This run uses the ASAP7 PDK with modified .lib files. The gates' delay, capacitance and power values were changed, so the results differ from those of the original ASAP7. The other PDK files (.lef, .gds, wire RC) are unchanged.

==> config.mk <==
export PLATFORM = asap7
export DESIGN_NAME = ss_decoder_5bit
export DESIGN_NICKNAME = d
export VERILOG_FILES = /design/src/rtl/ss_decoder_5bit.sv
export SDC_FILE = /design/constraint.sdc
export NUM_CORES = 1
export LEC_CHECK = 0
export BUFFER_PORTS_ARGS = -buffer_cell BUFx2_ASAP7_75t_R
export CORE_ASPECT_RATIO = 0.8
export CORE_MARGIN = 1
export CORE_UTILIZATION = 57
export CORNER = TC
export CTS_CLUSTER_SIZE = 40
export DETAILED_ROUTE_END_ITERATION = 12
export PLACE_DENSITY = 0.84
export SLEW_MARGIN = 20
export SYNTH_ARGS = -nofsm -noshare
export SYNTH_HDL_FRONTEND = slang
export SYNTH_SLANG_ARGS = --single-unit
export TC_NLDM_LIB_FILES = /design/modified/asap7sc7p5t_AO_RVT_TT_nldm_211120.lib /design/modified/asap7sc7p5t_INVBUF_RVT_TT_nldm_220122.lib /design/modified/asap7sc7p5t_OA_RVT_TT_nldm_211120.lib /design/modified/asap7sc7p5t_SIMPLE_RVT_TT_nldm_211120.lib /design/modified/asap7sc7p5t_SEQ_RVT_TT_nldm_220123.lib
==> constraint.sdc <==
# times in ps, capacitances in fF
create_clock -name clk -period 200 [get_ports clk]
set_input_delay 0 -clock clk [delete_from_list [all_inputs] [get_ports clk]]
set_output_delay 0 -clock clk [all_outputs]
set_load 2 [all_outputs]
==> src/rtl/ss_decoder_5bit.sv <==
// ss_decoder_5bit: rebuilds a binary estimate (mean symbol x 2^FRAC_W) from a window of stochastic symbols
module ss_decoder_5bit #(
  parameter int SYM_W    = 5,
  parameter int SYM_MAX  = 16,
  parameter int OUT_W    = 12,
  parameter int FRAC_W   = 8,
  parameter int LOG2_WIN = 4
) (
  input  logic             clk,
  input  logic             rst,
  input  logic             start,
  input  logic [SYM_W-1:0] sym_in,
  input  logic             sym_valid,
  output logic             sym_ready,
  output logic [OUT_W-1:0] z_out,
  output logic             z_valid,
  input  logic             z_ready,
  output logic             busy,
  output logic             sat,
  output logic             sym_err
);
  localparam int ACC_W = SYM_W + LOG2_WIN;
  localparam int RAW_W = (SYM_W + FRAC_W > OUT_W) ? SYM_W + FRAC_W : OUT_W + 1;
  typedef enum logic [1:0] {IDLE, ACCUM, DONE} state_t;
  state_t              state_q, state_d;
  logic [ACC_W-1:0]    acc_q, acc_d, acc_nx;
  logic [LOG2_WIN-1:0] cnt_q, cnt_d;
  logic [OUT_W-1:0]    z_q, z_d;
  logic                sat_q, sat_d, err_q, err_d, zv_q, zv_d;
  logic                over, accept, restart;
  logic [RAW_W-1:0]    raw;
  assign sym_ready = state_q == ACCUM;
  assign busy      = state_q != IDLE;
  assign accept    = sym_ready && sym_valid;
  assign over      = sym_in > SYM_W'(SYM_MAX);
  assign acc_nx    = acc_q + ACC_W'(over ? SYM_W'(SYM_MAX) : sym_in);
  assign raw       = RAW_W'(acc_nx) << (FRAC_W - LOG2_WIN);
  assign restart   = start && (state_q == IDLE || (state_q == DONE && z_ready));
  assign z_out     = z_q;
  assign sat       = sat_q;
  assign sym_err   = err_q;
  assign z_valid   = zv_q;
  // next state: open a window, accumulate clamped symbols, latch the decode on the final accept
  always_comb begin
    state_d = state_q;
    acc_d   = acc_q;
    cnt_d   = cnt_q;
    z_d     = z_q;
    sat_d   = sat_q;
    err_d   = err_q;
    if (restart) begin
      state_d = ACCUM;
      acc_d   = '0;
      cnt_d   = '0;
      err_d   = 1'b0;
    end else if (state_q == DONE && z_ready) begin
      state_d = IDLE;
    end else if (accept) begin
      acc_d = acc_nx;
      cnt_d = cnt_q + 1'b1;
      err_d = err_q | over;
      if (&cnt_q) begin
        state_d = DONE;
        sat_d   = raw > RAW_W'({OUT_W{1'b1}});
        z_d     = sat_d ? '1 : raw[OUT_W-1:0];
      end
    end
    zv_d = state_d == DONE;
  end
  // state and result registers; reset discards any partial window
  always_ff @(posedge clk or negedge rst) begin
    if (!rst) begin
      state_q <= IDLE;
      acc_q   <= '0;
      cnt_q   <= '0;
      z_q     <= '0;
      sat_q   <= 1'b0;
      err_q   <= 1'b0;
      zv_q    <= 1'b0;
    end else begin
      state_q <= state_d;
      acc_q   <= acc_d;
      cnt_q   <= cnt_d;
      z_q     <= z_d;
      sat_q   <= sat_d;
      err_q   <= err_d;
      zv_q    <= zv_d;
    end
  end
endmodule
==> asap7_excerpts/config.mk <==
# Excerpt of asap7/config.mk
# A value set with ?= is a default, which the design's own settings replace.
export DONT_USE_CELLS          = *x1p*_ASAP7* *xp*_ASAP7*
export DONT_USE_CELLS          += SDF* ICG*
export PLACE_DENSITY ?= 0.60
export MIN_ROUTING_LAYER       ?= M2
export MIN_CLK_ROUTING_LAYER   ?= M4
export MAX_ROUTING_LAYER       ?= M7
==> asap7_excerpts/tech.lef <==
# Excerpt of asap7/lef/asap7_tech_1x_201209.lef
LAYER M2
  TYPE ROUTING ;
  DIRECTION HORIZONTAL ;
  WIDTH 0.018 ;
  PITCH 0.045 0.036 ;
END M2
LAYER M3
  TYPE ROUTING ;
  DIRECTION VERTICAL ;
  PITCH 0.036 ;
  WIDTH 0.018 ;
END M3
LAYER M4
  TYPE ROUTING ;
  DIRECTION HORIZONTAL ;
  PITCH 0.048 ;
  WIDTH 0.024 ;
END M4
LAYER M5
  TYPE ROUTING ;
  DIRECTION VERTICAL ;
  PITCH 0.048 ;
  WIDTH 0.024 ;
END M5
LAYER M6
  TYPE ROUTING ;
  DIRECTION HORIZONTAL ;
  PITCH 0.064 ;
  WIDTH 0.032 ;
END M6
LAYER M7
  TYPE ROUTING ;
  DIRECTION VERTICAL ;
  PITCH 0.064 ;
  WIDTH 0.032 ;
  TYPE ROUTING ;
  DIRECTION VERTICAL ;
END M7
# Excerpt of asap7/lef/asap7sc7p5t_28_R_1x_220121a.lef
SITE asap7sc7p5t
  CLASS CORE ;
  SIZE 0.054 BY 0.270 ;
END asap7sc7p5t
==> asap7_excerpts/setRC.tcl <==
# Excerpt of asap7/setRC.tcl
# Resistance in kohm and capacitance in fF, per um of wire. Final timing uses extracted values instead.
set_layer_rc -layer M2 -resistance 4.62311E-02 -capacitance 1.84542E-01
set_layer_rc -layer M3 -resistance 3.63251E-02 -capacitance 1.53955E-01
set_layer_rc -layer M4 -resistance 2.03083E-02 -capacitance 1.89434E-01
set_layer_rc -layer M5 -resistance 1.93005E-02 -capacitance 1.71593E-01
set_layer_rc -layer M6 -resistance 1.18619E-02 -capacitance 1.76146E-01
set_layer_rc -layer M7 -resistance 1.25311E-02 -capacitance 1.47030E-01
set_wire_rc -signal -resistance 3.23151E-02 -capacitance 1.73323E-01
set_wire_rc -clock -resistance 5.13971E-02 -capacitance 1.44549E-01
==> asap7_excerpts/modified/cells.lib <==
/* modified .lib (not the original values) */
/* An excerpt, not the whole library; the values are the modified ones that the flow read. Cells:
   for some kinds of gate, the type with the most instances after synthesis of the first run. It
   also covers part of the worst setup path after layout of the first run. Delay tables are given
   for some arcs of that path, cut to the rows and columns near its slews and loads. Of an arc's
   conditions, only those that set its delay on the path are kept. The other tables are samples, cut
   to their first index points. All files have the units and conditions of the first. Everything
   else is left out. */
/* /design/modified/asap7sc7p5t_AO_RVT_TT_nldm_211120.lib (modified) */
library (asap7sc7p5t_AO_RVT_TT_nldm_211120) {
  delay_model : table_lookup;
  capacitive_load_unit (1,ff);
  leakage_power_unit : "1pW";
  time_unit : "1ps";
  voltage_unit : "1V";
  input_threshold_pct_fall : 50;
  input_threshold_pct_rise : 50;
  nom_voltage : 0.7;
  output_threshold_pct_fall : 50;
  output_threshold_pct_rise : 50;
  slew_lower_threshold_pct_fall : 10;
  slew_lower_threshold_pct_rise : 10;
  slew_upper_threshold_pct_fall : 90;
  slew_upper_threshold_pct_rise : 90;
  lu_table_template (delay_template_7x7_x1) {
    variable_1 : input_net_transition;
    variable_2 : total_output_net_capacitance;
  }
  power_lut_template (power_template_7x7_x1) {
    variable_1 : input_transition_time;
    variable_2 : total_output_net_capacitance;
  }
  cell (AO21x1_ASAP7_75t_R) {
    area : 0.08748;
    leakage_power () {
      value : 54.5999;
    }
    pin (Y) {
      direction : output;
      function : "(A1 * A2) + (B)";
      internal_power () {
        related_pin : "B";
        when : "(!A1 * !A2)";
        rise_power (power_template_7x7_x1) {
          index_1 ("5, 10, 20");
          index_2 ("0.72, 1.44, 2.88");
          values ( \
            "0.0545789, 0.056768, 0.0585603", \
            "0.0523325, 0.054398, 0.0562561", \
            "0.0501314, 0.0518722, 0.0542171" \
          );
        }
      }
    }
    pin (A1) {
      direction : input;
      capacitance : 0.600507;
      rise_capacitance : 0.600507;
      fall_capacitance : 0.591277;
    }
    pin (A2) {
      direction : input;
      capacitance : 0.615622;
      rise_capacitance : 0.615622;
      fall_capacitance : 0.615179;
    }
    pin (B) {
      direction : input;
      capacitance : 0.616396;
      rise_capacitance : 0.609671;
      fall_capacitance : 0.616396;
    }
  }
  cell (AOI22x1_ASAP7_75t_R) {
    area : 0.1458;
    pin (Y) {
      direction : output;
      function : "(!A1 * !B1) + (!A1 * !B2) + (!A2 * !B1) + (!A2 * !B2)";
      timing () {
        related_pin : "B2";
        timing_sense : negative_unate;
        timing_type : combinational;
        when : "(!A1 * A2 * B1)";
        cell_rise (delay_template_7x7_x1) {
          index_1 ("5, 10, 20");
          index_2 ("0.72, 1.44");
          values ( \
            "7.98138, 9.8901", \
            "8.84209, 10.7717", \
            "10.4788, 12.4597" \
          );
        }
      }
    }
    pin (A1) {
      direction : input;
      capacitance : 1.15695;
      rise_capacitance : 1.15695;
      fall_capacitance : 1.13799;
    }
    pin (A2) {
      direction : input;
      capacitance : 1.30191;
      rise_capacitance : 1.30184;
      fall_capacitance : 1.30191;
    }
    pin (B1) {
      direction : input;
      capacitance : 1.05565;
      rise_capacitance : 1.05565;
      fall_capacitance : 1.05463;
    }
    pin (B2) {
      direction : input;
      capacitance : 1.21106;
      rise_capacitance : 1.19593;
      fall_capacitance : 1.21106;
    }
  }
}
/* /design/modified/asap7sc7p5t_INVBUF_RVT_TT_nldm_220122.lib (modified) */
library (asap7sc7p5t_INVBUF_RVT_TT_nldm_211120) {
  lu_table_template (delay_template_7x7_x1) {
    variable_1 : input_net_transition;
    variable_2 : total_output_net_capacitance;
  }
  cell (BUFx2_ASAP7_75t_R) {
    area : 0.0729;
    leakage_power () {
      value : 113.234;
    }
    pin (Y) {
      direction : output;
      function : "A";
      timing () {
        related_pin : "A";
        timing_sense : positive_unate;
        timing_type : combinational;
        cell_rise (delay_template_7x7_x1) {
          index_1 ("5, 10");
          index_2 ("1.44, 2.88, 5.76");
          values ( \
            "13.3685, 15.9859, 20.7024", \
            "14.7718, 17.3342, 22.1371" \
          );
        }
      }
    }
    pin (A) {
      direction : input;
      capacitance : 0.395366;
      rise_capacitance : 0.395366;
      fall_capacitance : 0.39533;
    }
  }
  cell (INVx1_ASAP7_75t_R) {
    area : 0.04374;
    leakage_power () {
      value : 33.7648;
    }
    pin (Y) {
      direction : output;
      function : "!A";
      timing () {
        related_pin : "A";
        timing_sense : negative_unate;
        timing_type : combinational;
        cell_rise (delay_template_7x7_x1) {
          index_1 ("10, 20");
          index_2 ("1.44, 2.88, 5.76");
          values ( \
            "6.27259, 9.34897, 15.5185", \
            "8.24504, 11.4289, 17.5271" \
          );
        }
      }
    }
    pin (A) {
      direction : input;
      capacitance : 0.483544;
      rise_capacitance : 0.483544;
      fall_capacitance : 0.483325;
    }
  }
}
/* /design/modified/asap7sc7p5t_OA_RVT_TT_nldm_211120.lib (modified) */
library (asap7sc7p5t_OA_RVT_TT_nldm_211120) {
  lu_table_template (delay_template_7x7_x1) {
    variable_1 : input_net_transition;
    variable_2 : total_output_net_capacitance;
  }
  cell (OA21x2_ASAP7_75t_R) {
    area : 0.10206;
    leakage_power () {
      value : 151.149;
    }
    pin (Y) {
      direction : output;
      function : "(A1 * B) + (A2 * B)";
      timing () {
        related_pin : "A2";
        timing_sense : positive_unate;
        timing_type : combinational;
        cell_fall (delay_template_7x7_x1) {
          index_1 ("5, 10");
          index_2 ("1.44, 2.88");
          values ( \
            "18.2872, 20.9462", \
            "19.3369, 22.0045" \
          );
        }
      }
    }
    pin (A1) {
      direction : input;
      capacitance : 0.454841;
      rise_capacitance : 0.448659;
      fall_capacitance : 0.454841;
    }
    pin (A2) {
      direction : input;
      capacitance : 0.479611;
      rise_capacitance : 0.478818;
      fall_capacitance : 0.479611;
    }
    pin (B) {
      direction : input;
      capacitance : 0.469576;
      rise_capacitance : 0.469576;
      fall_capacitance : 0.463391;
    }
  }
}
/* /design/modified/asap7sc7p5t_SIMPLE_RVT_TT_nldm_211120.lib (modified) */
library (asap7sc7p5t_SIMPLE_RVT_TT_nldm_211120) {
  lu_table_template (delay_template_7x7_x1) {
    variable_1 : input_net_transition;
    variable_2 : total_output_net_capacitance;
  }
  power_lut_template (power_template_7x7_x1) {
    variable_1 : input_transition_time;
    variable_2 : total_output_net_capacitance;
  }
  cell (AND2x2_ASAP7_75t_R) {
    area : 0.08748;
    leakage_power () {
      value : 107.846;
    }
    pin (Y) {
      direction : output;
      function : "(A * B)";
    }
    pin (A) {
      direction : input;
      capacitance : 0.41566;
      rise_capacitance : 0.41566;
      fall_capacitance : 0.404289;
    }
    pin (B) {
      direction : input;
      capacitance : 0.452637;
      rise_capacitance : 0.452381;
      fall_capacitance : 0.452637;
    }
  }
  cell (AND3x1_ASAP7_75t_R) {
    area : 0.08748;
    pin (Y) {
      direction : output;
      function : "(A * B * C)";
      timing () {
        related_pin : "A";
        timing_sense : positive_unate;
        timing_type : combinational;
        cell_rise (delay_template_7x7_x1) {
          index_1 ("10, 20");
          index_2 ("0.72, 1.44, 2.88");
          values ( \
            "13.9194, 16.2172, 20.0538", \
            "15.6391, 17.8708, 21.7452" \
          );
        }
      }
    }
    pin (A) {
      direction : input;
      capacitance : 0.507189;
      rise_capacitance : 0.506628;
      fall_capacitance : 0.507189;
    }
    pin (B) {
      direction : input;
      capacitance : 0.475593;
      rise_capacitance : 0.475593;
      fall_capacitance : 0.465347;
    }
    pin (C) {
      direction : input;
      capacitance : 0.474969;
      rise_capacitance : 0.474969;
      fall_capacitance : 0.463778;
    }
  }
  cell (FAx1_ASAP7_75t_R) {
    area : 0.20412;
    leakage_power () {
      value : 91.2413;
    }
    pin (CON) {
      direction : output;
      function : "(!A * !B) + (!A * !CI) + (!B * !CI)";
    }
    pin (SN) {
      direction : output;
      function : "(A * B * !CI) + (A * !B * CI) + (!A * B * CI) + (!A * !B * !CI)";
    }
    pin (A) {
      direction : input;
      capacitance : 1.6808;
      rise_capacitance : 1.67743;
      fall_capacitance : 1.6808;
    }
    pin (B) {
      direction : input;
      capacitance : 1.83697;
      rise_capacitance : 1.83619;
      fall_capacitance : 1.83697;
    }
    pin (CI) {
      direction : input;
      capacitance : 1.3749;
      rise_capacitance : 1.37292;
      fall_capacitance : 1.3749;
    }
  }
  cell (MAJx2_ASAP7_75t_R) {
    area : 0.13122;
    pin (Y) {
      direction : output;
      function : "(A * B) + (A * C) + (B * C)";
      timing () {
        related_pin : "C";
        timing_sense : positive_unate;
        timing_type : combinational;
        when : "(A * !B)";
        cell_fall (delay_template_7x7_x1) {
          index_1 ("5, 10");
          index_2 ("1.44, 2.88");
          values ( \
            "22.7944, 25.7733", \
            "23.9483, 26.914" \
          );
        }
      }
    }
    pin (A) {
      direction : input;
      capacitance : 0.549809;
      rise_capacitance : 0.549474;
      fall_capacitance : 0.549809;
    }
    pin (B) {
      direction : input;
      capacitance : 1.03749;
      rise_capacitance : 1.02927;
      fall_capacitance : 1.03749;
    }
    pin (C) {
      direction : input;
      capacitance : 0.882289;
      rise_capacitance : 0.882289;
      fall_capacitance : 0.881524;
    }
  }
  cell (NAND2x1_ASAP7_75t_R) {
    area : 0.08748;
    leakage_power () {
      value : 54.7413;
    }
    pin (Y) {
      direction : output;
      function : "(!A) + (!B)";
      timing () {
        related_pin : "A";
        timing_sense : negative_unate;
        timing_type : combinational;
        cell_rise (delay_template_7x7_x1) {
          index_1 ("5, 10, 20");
          index_2 ("0.72, 1.44, 2.88");
          values ( \
            "9.44316, 12.1406, 17.4017", \
            "11.0042, 13.7901, 19.0337", \
            "14.3331, 17.0666, 22.3752" \
          );
        }
      }
      internal_power () {
        related_pin : "B";
        rise_power (power_template_7x7_x1) {
          index_1 ("5, 10, 20");
          index_2 ("0.72, 1.44, 2.88");
          values ( \
            "0.162872, 0.169351, 0.174598", \
            "0.156464, 0.16154, 0.167412", \
            "0.150126, 0.153988, 0.159839" \
          );
        }
      }
    }
    pin (A) {
      direction : input;
      capacitance : 0.732735;
      rise_capacitance : 0.732735;
      fall_capacitance : 0.705939;
    }
    pin (B) {
      direction : input;
      capacitance : 0.732845;
      rise_capacitance : 0.731744;
      fall_capacitance : 0.732845;
    }
  }
  cell (NOR2x1_ASAP7_75t_R) {
    area : 0.08748;
    leakage_power () {
      value : 43.4933;
    }
    pin (Y) {
      direction : output;
      function : "(!A * !B)";
      timing () {
        related_pin : "A";
        timing_sense : negative_unate;
        timing_type : combinational;
        cell_rise (delay_template_7x7_x1) {
          index_1 ("5, 10");
          index_2 ("0.72, 1.44, 2.88");
          values ( \
            "6.93212, 9.02769, 13.156", \
            "8.05518, 10.1673, 14.3171" \
          );
        }
      }
    }
    pin (A) {
      direction : input;
      capacitance : 0.871183;
      rise_capacitance : 0.838456;
      fall_capacitance : 0.871183;
    }
    pin (B) {
      direction : input;
      capacitance : 0.884947;
      rise_capacitance : 0.884947;
      fall_capacitance : 0.882798;
    }
  }
  cell (OR2x2_ASAP7_75t_R) {
    area : 0.08748;
    leakage_power () {
      value : 109.636;
    }
    pin (Y) {
      direction : output;
      function : "(A) + (B)";
      timing () {
        related_pin : "B";
        timing_sense : positive_unate;
        timing_type : combinational;
        cell_fall (delay_template_7x7_x1) {
          index_1 ("10, 20, 40, 80");
          index_2 ("1.44, 2.88");
          values ( \
            "12.0494, 13.7613", \
            "13.6608, 15.373", \
            "16.6331, 18.371", \
            "20.8275, 22.643" \
          );
        }
      }
    }
    pin (A) {
      direction : input;
      capacitance : 0.521919;
      rise_capacitance : 0.510322;
      fall_capacitance : 0.521919;
    }
    pin (B) {
      direction : input;
      capacitance : 0.536387;
      rise_capacitance : 0.536387;
      fall_capacitance : 0.535146;
    }
  }
  cell (TIEHIx1_ASAP7_75t_R) {
    area : 0.04374;
    leakage_power () {
      value : 0.350733;
    }
    pin (H) {
      direction : output;
      function : "1";
    }
  }
  cell (XNOR2x2_ASAP7_75t_R) {
    area : 0.16038;
    leakage_power () {
      value : 151.384;
    }
    pin (Y) {
      direction : output;
      function : "(A * B) + (!A * !B)";
      timing () {
        related_pin : "A";
        timing_sense : positive_unate;
        timing_type : combinational;
        when : "B";
        cell_fall (delay_template_7x7_x1) {
          index_1 ("5, 10, 20");
          index_2 ("1.44, 2.88");
          values ( \
            "16.9409, 19.2308", \
            "17.7732, 20.0595", \
            "19.3621, 21.6695" \
          );
        }
      }
    }
    pin (A) {
      direction : input;
      capacitance : 0.943475;
      rise_capacitance : 0.939341;
      fall_capacitance : 0.943475;
    }
    pin (B) {
      direction : input;
      capacitance : 0.912138;
      rise_capacitance : 0.912138;
      fall_capacitance : 0.810697;
    }
  }
}
/* /design/modified/asap7sc7p5t_SEQ_RVT_TT_nldm_220123.lib (modified) */
library (asap7sc7p5t_SEQ_RVT_TT_nldm_220123) {
  lu_table_template (delay_template_7x7) {
    variable_1 : input_net_transition;
    variable_2 : total_output_net_capacitance;
  }
  power_lut_template (passive_power_template_7x1) {
    variable_1 : input_transition_time;
  }
  cell (DFFASRHQNx1_ASAP7_75t_R) {
    area : 0.37908;
    leakage_power () {
      value : 225.073;
    }
    pin (QN) {
      direction : output;
      function : "IQN";
      timing () {
        related_pin : "CLK";
        timing_sense : non_unate;
        timing_type : rising_edge;
        cell_fall (delay_template_7x7) {
          index_1 ("10, 20, 40");
          index_2 ("0.72, 1.44");
          values ( \
            "30.7958, 34.119", \
            "32.7096, 36.0336", \
            "35.9346, 39.2627" \
          );
        }
      }
    }
    pin (CLK) {
      direction : input;
      capacitance : 0.481415;
      rise_capacitance : 0.481415;
      fall_capacitance : 0.47954;
      internal_power () {
        when : "(!D * !RESETN * !SETN * !QN)";
        rise_power (passive_power_template_7x1) {
          index_1 ("5, 10, 20");
          values ( \
            "0.202931, 0.200722, 0.197013" \
          );
        }
      }
    }
    pin (D) {
      direction : input;
      capacitance : 0.584146;
      rise_capacitance : 0.584146;
      fall_capacitance : 0.581105;
    }
    pin (RESETN) {
      direction : input;
      capacitance : 0.769382;
      rise_capacitance : 0.769382;
      fall_capacitance : 0.766817;
    }
    pin (SETN) {
      direction : input;
      capacitance : 1.12263;
      rise_capacitance : 1.12033;
      fall_capacitance : 1.12263;
    }
    ff (IQN,IQNN) {
      clear : "!SETN";
      clocked_on : "CLK";
      next_state : "!D";
      preset : "!RESETN";
    }
  }
}
# results with the modified .lib
# Cells and area after synthesis of the first run, for the excerpt's cell types
[synth_cell_usage]
columns = ["lib_cell", "count", "total_area_um2"]
rows = [
  ["DFFASRHQNx1", 26, 9.856],
  ["INVx1", 20, 0.875],
  ["NAND2x1", 13, 1.137],
  ["AO21x1", 12, 1.050],
  ["AND2x2", 9, 0.787],
  ["OA21x2", 8, 0.816],
  ["AND3x1", 7, 0.612],
  ["OR2x2", 7, 0.612],
  ["BUFx2", 7, 0.510],
  ["AOI22x1", 6, 0.875],
  ["XNOR2x2", 5, 0.802],
  ["NOR2x1", 4, 0.350],
  ["FAx1", 1, 0.204],
  ["MAJx2", 1, 0.131],
  ["TIEHIx1", 1, 0.044],
  ["other types (22)", 45, 5.905],
  ["total", 172, 24.567],
]

# Slew, load and delay along the final worst setup path of the first run
# Extracted parasitics: loads include the wires, and delays are computed at the effective capacitance, not at the whole load.
[layout_path_start]
path_type = "reg2reg"
launch_clock_arrival_ps = 38.4
[layout_path_arcs]
columns = ["lib_cell", "pins", "edges", "wire_delay_in_ps", "input_slew_ps", "output_load_fF", "arc_delay_ps"]
rows = [
  ["DFFASRHQNx1", "CLK to QN", "rise to fall", 0.0, 33.9, 1.05, 36.4],
  ["INVx1", "A to Y", "fall to rise", 0.1, 13.6, 2.12, 8.4],
  ["AND3x1", "A to Y", "rise to rise", 0.1, 12.1, 2.16, 18.4],
  ["FAx1", "CI to CON", "rise to fall", 0.2, 15.3, 2.77, 24.7],
  ["OR2x2", "B to Y", "fall to fall", 0.2, 39.4, 0.97, 16.0],
  ["MAJx2", "C to Y", "fall to fall", 0.1, 5.1, 0.55, 21.0],
  ["OA21x2", "A2 to Y", "fall to fall", 0.0, 8.0, 1.07, 18.2],
  ["XNOR2x2", "A to Y", "fall to fall", 0.1, 7.7, 1.39, 17.3],
  ["AND2x2", "B to Y", "fall to fall", 0.1, 7.4, 1.37, 11.8],
  ["AOI22x1", "B2 to Y", "fall to rise", 0.1, 6.2, 0.70, 8.1],
]
[layout_path_end]
t_arrival_ps = 219.8
required_ps = 229.6
slack_ps = 9.8

# results with the modified .lib
==> results.py, run 1 <==
metrics = {
    "outcome": {
        "status": "finished clean",
    },
    "yosys": {
        "synth.distinct_cells": 37,
        "ys_seq_elements": 26,
        "avgSynthCellArea_um2": 0.1428,
        "yosys_warnings": 1,
        "syn_area_um2": 24.57,
        "syn_inst": 172,
        "yosysSeqAreaShare_pct": 40.12,
    },
    "setup_path": {
        "critical_path.max_fanout": 4,
        "cpPeakStageDelay_ps": 36,
        "required_ps": 230,
        "worstSetupStartpointType": "flop",
        "worst-r2r-cell-count": 9,
        "path_buf_inv": 1,
        "worstSetupPathType": "reg -> reg",
        "r2r-start": "acc_q[0]$_DFFE_PN0P_",
        "endpoint_kind": "flop",
        "cp_top_family": "simple AND/OR/NAND/NOR gates",
        "reg2reg_slack_ps": 10,
        "cp_data_arrival_time_ps": 220,
        "path_cells": "INVx1 > AND3x1 > FAx1 > OR2x2 > MAJx2 > OA21x2 > XNOR2x2 > AND2x2 > AOI22x1",
        "crit_slowest_cell": "DFFASRHQNx1",
        "rr_endpoint": "z_out[8]$_DFFE_PN0P_",
    },
    "routing": {
        "drt-total-wl_um": 444,
        "post_drt_via_cell_ratio": 6.460,
        "vias": 1770,
        "drc": 0,
        "initialDrtViolationCount": 31,
        "ant_nets": 0,
        "firstDrtPassIters": 2,
        "wl_per_cell_um": 1.620,
    },
    "sta": {
        "setup-violations-final": 0,
        "worst_slack_ps": 9.824,
        "finalCriticalPeriod_ps": 190.2,
        "slew_headroom_pct": 71.49,
        "timing.final.crit_share_pct": 95.09,
        "fmax_ghz": 5.258,
        "drv_slew": 0,
        "finalHoldViolCount": 0,
        "finalClockSkew_ps": 6.008,
        "tightestPinTransition_ps": 91.24,
        "finalSetupTns_ps": 0,
        "rsz0062_at_grt": "no",
    },
    "global_routing": {
        "grt_pass1_vias": 1726,
        "grtUsageTotal_pct": 7.943,
        "grt-busiest-layer": "M3",
        "grt_pass1_wl_um": 755,
        "use_m2_pct": 15.96,
        "grt_overflow": 0,
        "use_m4_pct": 2.394,
        "grtUsagem3_pct": 18.28,
        "grt_max_degree": 27,
    },
    "power": {
        "power_density_nw_per_um2": 21160,
        "clockPowerShare_pct": 9.8,
        "p_int_mw": 0.3293,
        "ir_drop_mv": 5.817,
        "power.net_switching_mw": 0.2852,
        "cellLeakagePower_nw": 14.82,
        "comb_power_share_pct": 52.2,
        "p_total_mw": 0.6145,
        "pwr-share-seq_pct": 38.0,
        "switching_share_pct": 46.41,
    },
    "placement": {
        "portBuffers": 26,
        "place_area_um2": 27.86,
        "dp_slack_ps": 12.48,
        "place_congestion": 0.5127,
        "place_inst": 258,
        "dp_hpwl_um": 338.1,
    },
    "floorplanning": {
        "die_w_um": 9.340,
        "dieArea_um2": 73.52,
        "fp.dieH_um": 7.872,
        "rows": 21,
        "ioPinCount": 27,
        "initial_utilization_pct": 59.44,
        "core_area_um2": 41.33,
    },
    "clock_network": {
        "tritoncts": "built",
        "htree_num_levels": 1,
        "cts.sinks": 26,
        "path_clk_slew_ps": 38,
        "clock_tree.root_cell": "BUFx2",
        "ctsLongestPathBuffers": 2,
        "cts_setup_buffers": 0,
        "cts-buffers-inserted": 3,
        "clk_latency_ps": 40,
    },
    "layout": {
        "final_nets": 244,
        "num-fill-cells": 230,
        "fin_area_um2": 29.04,
        "synthToLayoutAreaGrowth_pct": 18.22,
        "mostFrequentLayoutCells": "BUFx2 (41), DFFASRHQNx1 (26), TIEHIx1 (26)",
        "final_cells": 274,
        "diodes": 0,
        "drive_gt1_share_pct": 37.50,
        "layout_commonest_cell": "BUFx2",
    },
    "worst_hold_path": {
        "hold_path.class": "in -> async",
    },
    "run": {
        "max-cap-violations": 0,
    },
}
-- flip-flops by register name (all words and copies together), names as in the netlist --
signal,flops
acc_q,9
z_out,9
cnt_q,4
state_q,2
sym_err,1
z_valid,1
-- what timing repair did --
action,4_1_cts,5_1_grt
endpoints found under the hold margin,38,0
hold buffers,12,0
resized for setup,0,0
-- layout make-up --
| type | instances | area, um^2 | share of cell area [%] |
|---|---|---|---|
| Sequential cell | 26 | 9.856 | 33.94 |
| Timing Repair Buffer | 44 | 3.295 | 11.35 |
| Clock buffer | 3 | 0.2187 | 0.7530 |
| Multi-Input combinational cell | 111 | 12.29 | 42.32 |
| Clock inverter | 1 | 0.08748 | 0.3012 |
| Inverter | 21 | 0.9331 | 3.213 |
| Tie cell | 26 | 1.137 | 3.916 |
| Tap cell | 42 | 1.225 | 4.217 |
-- power by group through the flow --
stage | sequential (mW) | clock (mW) | combinational [mW]
6_report | 0.233 | 0.0601 | 0.321
5_1_grt | 0.239 | 0.0650 | 0.338
4_1_cts | 0.233 | 0.0613 | 0.322
3_5_place_dp | 0.237 | 0 | 0.316
3_3_place_gp | 0.235 | 0 | 0.309
2_1_floorplan | 0.217 | 0 | 0.280
-- worst max path at each step --
stage,start,end,slack [ps],cells past startpoint
finish,acc_q[0]$_DFFE_PN0P_,z_out[8]$_DFFE_PN0P_,10,9
global placement,acc_q[0]$_DFFE_PN0P_,z_out[8]$_DFFE_PN0P_,16,9
global route,acc_q[0]$_DFFE_PN0P_,z_out[8]$_DFFE_PN0P_,5,9
floorplan,acc_q[0]$_DFFE_PN0P_,z_out[8]$_DFFE_PN0P_,14,9
detailed placement,acc_q[0]$_DFFE_PN0P_,z_out[8]$_DFFE_PN0P_,12,9
CTS,acc_q[0]$_DFFE_PN0P_,z_out[8]$_DFFE_PN0P_,10,9
-- layer usage --
metal  up-vias  wire length, um
M3         109              231
M6           0                0
M2         973              152
M1         663                -
M4          25               42
M7           -                0
M5           0               17
-- logic make-up (layout without fill, tap and decap cells) --
family / count (synthesis) / after routing / synth area share, %
simple gates: 51 / 51 / 19.11
compound gates: 50 / 50 / 24.21
buf+inv: 34 / 69 / 9.674
flops: 26 / 26 / 40.12
xor+xnor: 8 / 8 / 5.341
fa+ha+maj: 2 / 2 / 1.365
other cells: 1 / 26 / 0.1780
-- metrics by stage --
stage / hold slack, ps / utilization [%]
floorplan: -12.06 / -
global placement: 23.65 / 67.41
detailed placement: 23.49 / 67.41
CTS: 1.450 / 70.26
global route: 2.386 / 70.26
finish: 1.804 / 70.26
-- synthesized netlist by cell type, drive strengths merged --
master      n  area [um^2]
AND2       10       0.9331
AND3        7       0.6124
AND4        1       0.1021
AO21       12        1.050
AO211       1       0.2333
AO22        1       0.1458
AO221       2       0.2916
AO32        2       0.2333
AOI21       5       0.5832
AOI22       6       0.8748
BUF        13        1.443
DFFASRHQN  26        9.856
FA          1       0.2041
INV        21       0.9331
MAJ         1       0.1312
NAND2      15        1.429
NOR2        4       0.3499
OA21        8       0.8165
OA211       1       0.1166
OA22        1       0.1458
OAI21       5       0.5832
OAI22       6       0.8748
OR2         7       0.6124
OR3         4       0.3499
OR4         3       0.3062
TIEHI       1      0.04374
XNOR2       7        1.152
XOR2        1       0.1604
-- worst reg2reg max path: stages, from the launching register on --
cell and delay, ps:
DFFASRHQNx1 36, INVx1 8, AND3x1 18, FAx1 25, OR2x2 16, MAJx2 21
OA21x2 18, XNOR2x2 17, AND2x2 12, AOI22x1 8
(Power assumes the default switching activity.)
==> run 2, diff against run 1 <==
--- a/config.mk
+++ b/config.mk
@@ -8,11 +8,12 @@
 export BUFFER_PORTS_ARGS = -buffer_cell BUFx2_ASAP7_75t_R
 export CORE_ASPECT_RATIO = 0.8
 export CORE_MARGIN = 1
-export CORE_UTILIZATION = 57
+export CORE_UTILIZATION = 59
 export CORNER = TC
+export CTS_BUF_LIST = BUFx4_ASAP7_75t_R
 export CTS_CLUSTER_SIZE = 40
 export DETAILED_ROUTE_END_ITERATION = 12
-export PLACE_DENSITY = 0.84
+export PLACE_DENSITY = 0.86
 export SLEW_MARGIN = 20
 export SYNTH_ARGS = -nofsm -noshare
 export SYNTH_HDL_FRONTEND = slang
# results with the modified .lib
==> run 2 against run 1 <==
Net effect:
- final cell count fell by 0.73%
- wire length decreased by 2.7%
- register-to-register slack about the same
- clock power up 8.0%
- non-clock buffer count decreased by 2
- combinational power is essentially flat
- worst setup slack got worse by 1.1 ps
- critical endpoint unchanged
- largest cell class unchanged
- largest power group unchanged
==> results.py, run 2 (synthesis results as in run 1) <==
metrics = {
    "layout": {
        "layout_commonest_cell": "BUFx2",
        "final_cells": 272,
        "num-fill-cells": 228,
        "synthToLayoutAreaGrowth_pct": 17.81,
        "final_nets": 242,
        "utilization_pct": 71.07,
        "mostFrequentLayoutCells": "BUFx2 (37), DFFASRHQNx1 (26), TIEHIx1 (26)",
        "diodes": 0,
        "drive_gt1_share_pct": 36.96,
    },
    "clock_network": {
        "cts-resized-gates": 0,
        "path_clk_slew_ps": 22,
        "htree_num_levels": 1,
        "cts.sinks": 26,
        "clock_tree.root_cell": "BUFx4",
        "clk_latency_ps": 42,
        "ctsLongestPathBuffers": 2,
        "cts-buffers-inserted": 3,
        "cts_setup_buffers": 0,
        "tritoncts": "built",
    },
    "floorplanning": {
        "die_w_um": 9.214,
        "core_area_um2": 40.72,
        "initial_utilization_pct": 60.33,
        "ioPinCount": 27,
        "rows": 21,
        "dieArea_um2": 71.60,
        "fp.dieH_um": 7.771,
    },
    "routing": {
        "post_drt_via_cell_ratio": 6.320,
        "drt-total-wl_um": 432,
        "ant_nets": 0,
        "drc": 0,
        "wl_per_cell_um": 1.588,
        "vias": 1719,
        "firstDrtPassIters": 2,
        "initialDrtViolationCount": 58,
    },
    "setup_path": {
        "rr_endpoint": "z_out[8]$_DFFE_PN0P_",
        "r2r-start": "acc_q[0]$_DFFE_PN0P_",
        "endpoint_kind": "flop",
        "critical_path.startpoint": "acc_q[0]$_DFFE_PN0P_",
        "cp_data_arrival_time_ps": 222,
        "endpoint": "z_out[8]$_DFFE_PN0P_",
        "worstSetupStartpointType": "flop",
        "worstSetupPathType": "reg -> reg",
        "critical_path.max_fanout": 4,
        "reg2reg_slack_ps": 9,
        "worst-r2r-cell-count": 9,
        "required_ps": 231,
    },
    "placement": {
        "place_inst": 257,
        "portBuffers": 26,
        "place_congestion": 0.4927,
        "dp_slack_ps": 12.49,
        "dp_hpwl_um": 325.7,
    },
    "sta": {
        "tightestPinTransition_ps": 97.05,
        "finalHoldViolCount": 0,
        "finalSetupTns_ps": 0,
        "rsz0062_at_grt": "no",
        "fmax_ghz": 5.229,
        "worst_slack_ps": 8.773,
        "drv_slew": 0,
        "timing.final.crit_share_pct": 95.61,
        "finalClockSkew_ps": 2.920,
        "finalCriticalPeriod_ps": 191.2,
        "setup-violations-final": 0,
        "slew_headroom_pct": 69.67,
    },
    "power": {
        "cellLeakagePower_nw": 14.69,
        "ir_drop_mv": 6.020,
        "p_total_mw": 0.6180,
        "power_density_nw_per_um2": 21350,
    },
    "global_routing": {
        "grt_overflow": 0,
        "grt_pass1_wl_um": 733,
        "grt_max_degree": 27,
        "grtUsageTotal_pct": 7.885,
        "grt_pass1_vias": 1647,
    },
    "run": {
        "max-cap-violations": 0,
    },
    "outcome": {
        "status": "finished clean",
    },
    "worst_hold_path": {
        "hold_path.class": "in -> async",
    },
}
run 2: cell count changes in the layout (fill, tap and decap cells not counted), sizes merged:
cell	change
BUF	-2
run 2: worst min-delay path by stage:
stage,to,slack (ps)
after floorplan,acc_q[0]$_DFFE_PN0P_,-12
after global placement,acc_q[2]$_DFFE_PN0P_,24
after detailed placement,acc_q[2]$_DFFE_PN0P_,24
after CTS,cnt_q[2]$_DFFE_PN0P_,0.03
after global routing,z_out[7]$_DFFE_PN0P_,1
final,z_out[7]$_DFFE_PN0P_,0.5
run 2: critical path, stage by stage (launching register included):
cell         delay (ps)
DFFASRHQNx1          35
INVx1                 9
AND3x1               18
FAx1                 25
OR2x2                16
MAJx2                21
OA21x2               18
XNOR2x2              17
AND2x2               12
AOI22x1               8
run 2: cell type report:
| class | count | area, um^2 | share of cell area [%] |
|---|---|---|---|
| Multi-Input combinational cell | 111 | 12.29 | 42.47 |
| Sequential cell | 26 | 9.856 | 34.06 |
| Timing Repair Buffer | 42 | 3.135 | 10.83 |
| Tap cell | 42 | 1.225 | 4.232 |
| Tie cell | 26 | 1.137 | 3.929 |
| Inverter | 21 | 0.9331 | 3.224 |
| Clock buffer | 3 | 0.3062 | 1.058 |
| Clock inverter | 1 | 0.05832 | 0.2015 |
run 2: power breakdown:
part / total, mW / internal, mW / switching [mW]
Clock: 0.0649 / 0.0188 / 0.0461
Sequential: 0.233 / 0.174 / 0.0586
Combinational: 0.320 / 0.144 / 0.177
run 2: metal layers:
metal | share of wire [%] | track usage (%) | wire length (um)
M2 | 37 | 16.27 | 159
M3 | 50 | 17.15 | 218
M5 | 4.2 | 2.547 | 18
M7 | 0 | 0 | 0
M6 | 0 | 0 | 0
M4 | 8.1 | 2.414 | 35
run 2: what timing repair did:
action / in CTS / in global routing
hold buffers: 11 / 0
endpoints found under the setup margin: 0 / 0
hold endpoints to repair: 36 / 0
run 2: stage by stage:
| step | area (um^2) | hold WS, ps |
|---|---|---|
| 2_1_floorplan | 25.66 | -12.06 |
| 3_3_place_gp | 27.77 | 24.31 |
| 3_5_place_dp | 27.77 | 24.48 |
| 4_1_cts | 28.94 | 0.02770 |
| 5_1_grt | 28.94 | 1.196 |
| 6_report | 28.94 | 0.4799 |
==> run 3, diff against run 2 <==
--- a/config.mk
+++ b/config.mk
@@ -5,15 +5,16 @@
 export SDC_FILE = /design/constraint.sdc
 export NUM_CORES = 1
 export LEC_CHECK = 0
-export BUFFER_PORTS_ARGS = -buffer_cell BUFx2_ASAP7_75t_R
 export CORE_ASPECT_RATIO = 0.8
 export CORE_MARGIN = 1
-export CORE_UTILIZATION = 59
+export CORE_UTILIZATION = 65
 export CORNER = TC
 export CTS_BUF_LIST = BUFx4_ASAP7_75t_R
 export CTS_CLUSTER_SIZE = 40
 export DETAILED_ROUTE_END_ITERATION = 12
-export PLACE_DENSITY = 0.86
+export DONT_BUFFER_PORTS = 1
+export MAX_ROUTING_LAYER = M5
+export PLACE_DENSITY = 0.87
 export SLEW_MARGIN = 20
 export SYNTH_ARGS = -nofsm -noshare
 export SYNTH_HDL_FRONTEND = slang
# results with the modified .lib
==> run 3 against run 2 <==
Net effect:
- the flow now finishes with violations (hold timing)
- final cell count fell by 4.8%
- non-clock buffer count fell by 11
- cell area fell by 2.9%
- wire length rose by 4.4%
- register-to-register slack improved by 2 ps
- first-iteration DRC count fell by 62%
- clock skew rose by 1.2 ps
- total power fell by 0.99%
- worst hold slack got worse by 1.6 ps
- critical path depth did not move
- sequential cell count did not move
- clock power rose by 4.6%
- largest cell class unchanged
==> results.py, run 3 (synthesis results as in run 1) <==
metrics = {
    "power": {
        "switching_share_pct": 46.26,
        "clockPowerShare_pct": 11.1,
        "p_int_mw": 0.3289,
        "p_total_mw": 0.6119,
        "pwr-share-seq_pct": 38.3,
        "power_density_nw_per_um2": 21770,
        "ir_drop_mv": 5.084,
        "cellLeakagePower_nw": 13.98,
        "power.net_switching_mw": 0.2830,
        "comb_power_share_pct": 50.6,
    },
    "clock_network": {
        "clock_tree.root_cell": "BUFx4",
        "clk_latency_ps": 44,
        "path_clk_slew_ps": 25,
        "ctsLongestPathBuffers": 2,
        "cts-resized-gates": 0,
        "htree_num_levels": 1,
        "tritoncts": "built",
        "cts-buffers-inserted": 3,
        "cts.sinks": 26,
    },
    "sta": {
        "timing.final.crit_share_pct": 94.58,
        "finalHoldViolCount": 5,
        "finalSetupTns_ps": 0,
        "worst_slack_ps": 10.84,
        "slew_headroom_pct": 71.38,
        "finalClockSkew_ps": 4.119,
        "rsz0062_at_grt": "no",
        "holdWs_ps": -1.169,
        "fmax_ghz": 5.287,
        "setup-violations-final": 0,
        "drv_slew": 0,
        "finalCriticalPeriod_ps": 189.2,
        "tightestPinTransition_ps": 91.58,
    },
    "routing": {
        "ant_nets": 0,
        "vias": 1697,
        "drc": 0,
        "firstDrtPassIters": 3,
        "drt-total-wl_um": 451,
        "wl_m2_um": 155,
        "dr_wl_m4_um": 40,
        "initialDrtViolationCount": 22,
        "wl_per_cell_um": 1.741,
        "wl_m3_um": 237,
        "top_layer_used": "M5",
        "post_drt_via_cell_ratio": 6.552,
    },
    "global_routing": {
        "grt_max_degree": 27,
        "grt_overflow": 0,
        "grt_pass1_vias": 1635,
        "grtUsageTotal_pct": 11.30,
        "grt_pass1_wl_um": 737,
    },
    "outcome": {
        "status": "finished with violations",
        "violations": "hold timing",
    },
    "placement": {
        "dp_hpwl_um": 321.2,
        "portBuffers": 0,
        "place_congestion": 0.5766,
        "place_inst": 229,
        "dp_slack_ps": 12.71,
        "place_area_um2": 25.82,
    },
    "setup_path": {
        "endpoint_kind": "flop",
        "critical_path.startpoint": "acc_q[0]$_DFFE_PN0P_",
        "rr_endpoint": "z_out[8]$_DFFE_PN0P_",
        "worstSetupStartpointType": "flop",
        "required_ps": 234,
        "cp_data_arrival_time_ps": 223,
        "critical_path.max_fanout": 4,
        "path_cells": "INVx1 > AND3x1 > FAx1 > OR2x2 > MAJx2 > OA21x2 > XNOR2x2 > AND2x2 > AOI22x1",
        "crit_slowest_cell": "DFFASRHQNx1",
        "worstSetupPathType": "reg -> reg",
        "r2r-start": "acc_q[0]$_DFFE_PN0P_",
        "reg2reg_slack_ps": 11,
        "cp_top_family": "adder cells",
        "path_buf_inv": 1,
        "worst-r2r-cell-count": 9,
        "cpPeakStageDelay_ps": 35,
    },
    "layout": {
        "fin_area_um2": 28.11,
        "diodes": 0,
        "final_cells": 259,
        "final_nets": 231,
        "drive_gt1_share_pct": 33.79,
        "synthToLayoutAreaGrowth_pct": 14.42,
        "utilization_pct": 76.51,
        "mostFrequentLayoutCells": "DFFASRHQNx1 (26), TIEHIx1 (26), BUFx2 (26)",
    },
    "run": {
        "max-cap-violations": 0,
    },
    "worst_hold_path": {
        "hold_path.class": "in -> async",
    },
    "floorplanning": {
        "fp.dieH_um": 7.498,
        "dieArea_um2": 66.53,
        "ioPinCount": 27,
        "initial_utilization_pct": 66.86,
        "die_w_um": 8.873,
        "core_area_um2": 36.74,
        "rows": 20,
    },
}
==> run 3: cell type report <==
type,instances,area (um^2)
Clock buffer,3,0.3062
Clock inverter,1,0.08748
Fill cell,157,8.631
Inverter,21,0.9331
Multi-Input combinational cell,111,12.29
Sequential cell,26,9.856
Tap cell,40,1.166
Tie cell,26,1.137
Timing Repair Buffer,31,2.333
==> run 3: worst min-delay path: cells and delay by family <==
| kind | cells | cell delay [ps] |
|---|---|---|
| buffers and inverters | 3 | 63 |
==> run 3: per-layer routing <==
| layer | up-vias | global-route usage (%) |
|---|---|---|
| M1 | 638 | - |
| M2 | 927 | 17.97 |
| M3 | 108 | 18.90 |
| M4 | 24 | 2.451 |
| M5 | 0 | 2.638 |
| M6 | 0 | - |
| M7 | - | - |
==> run 3: worst max-delay path by stage <==
stage,cells past startpoint,to,slack [ps]
global placement,9,z_out[8]$_DFFE_PN0P_,17
global route,9,z_out[8]$_DFFE_PN0P_,5
detailed placement,9,z_out[8]$_DFFE_PN0P_,13
CTS,9,z_out[8]$_DFFE_PN0P_,11
floorplan,9,z_out[8]$_DFFE_PN0P_,14
finish,9,z_out[8]$_DFFE_PN0P_,11
==> run 3: power groups by stage <==
| stage | logic [mW] | clock network, mW | registers (mW) |
|---|---|---|---|
| after global placement | 0.275 | 0 | 0.235 |
| after detailed placement | 0.280 | 0 | 0.237 |
| after CTS | 0.307 | 0.0689 | 0.234 |
| after global routing | 0.324 | 0.0725 | 0.238 |
| after floorplan | 0.280 | 0 | 0.217 |
| final | 0.310 | 0.0679 | 0.234 |
==> run 3: what timing repair did <==
action                    4_1_cts  5_1_grt
hold endpoints to repair       49        0
hold buffers                   26        0
setup buffers                   0        0
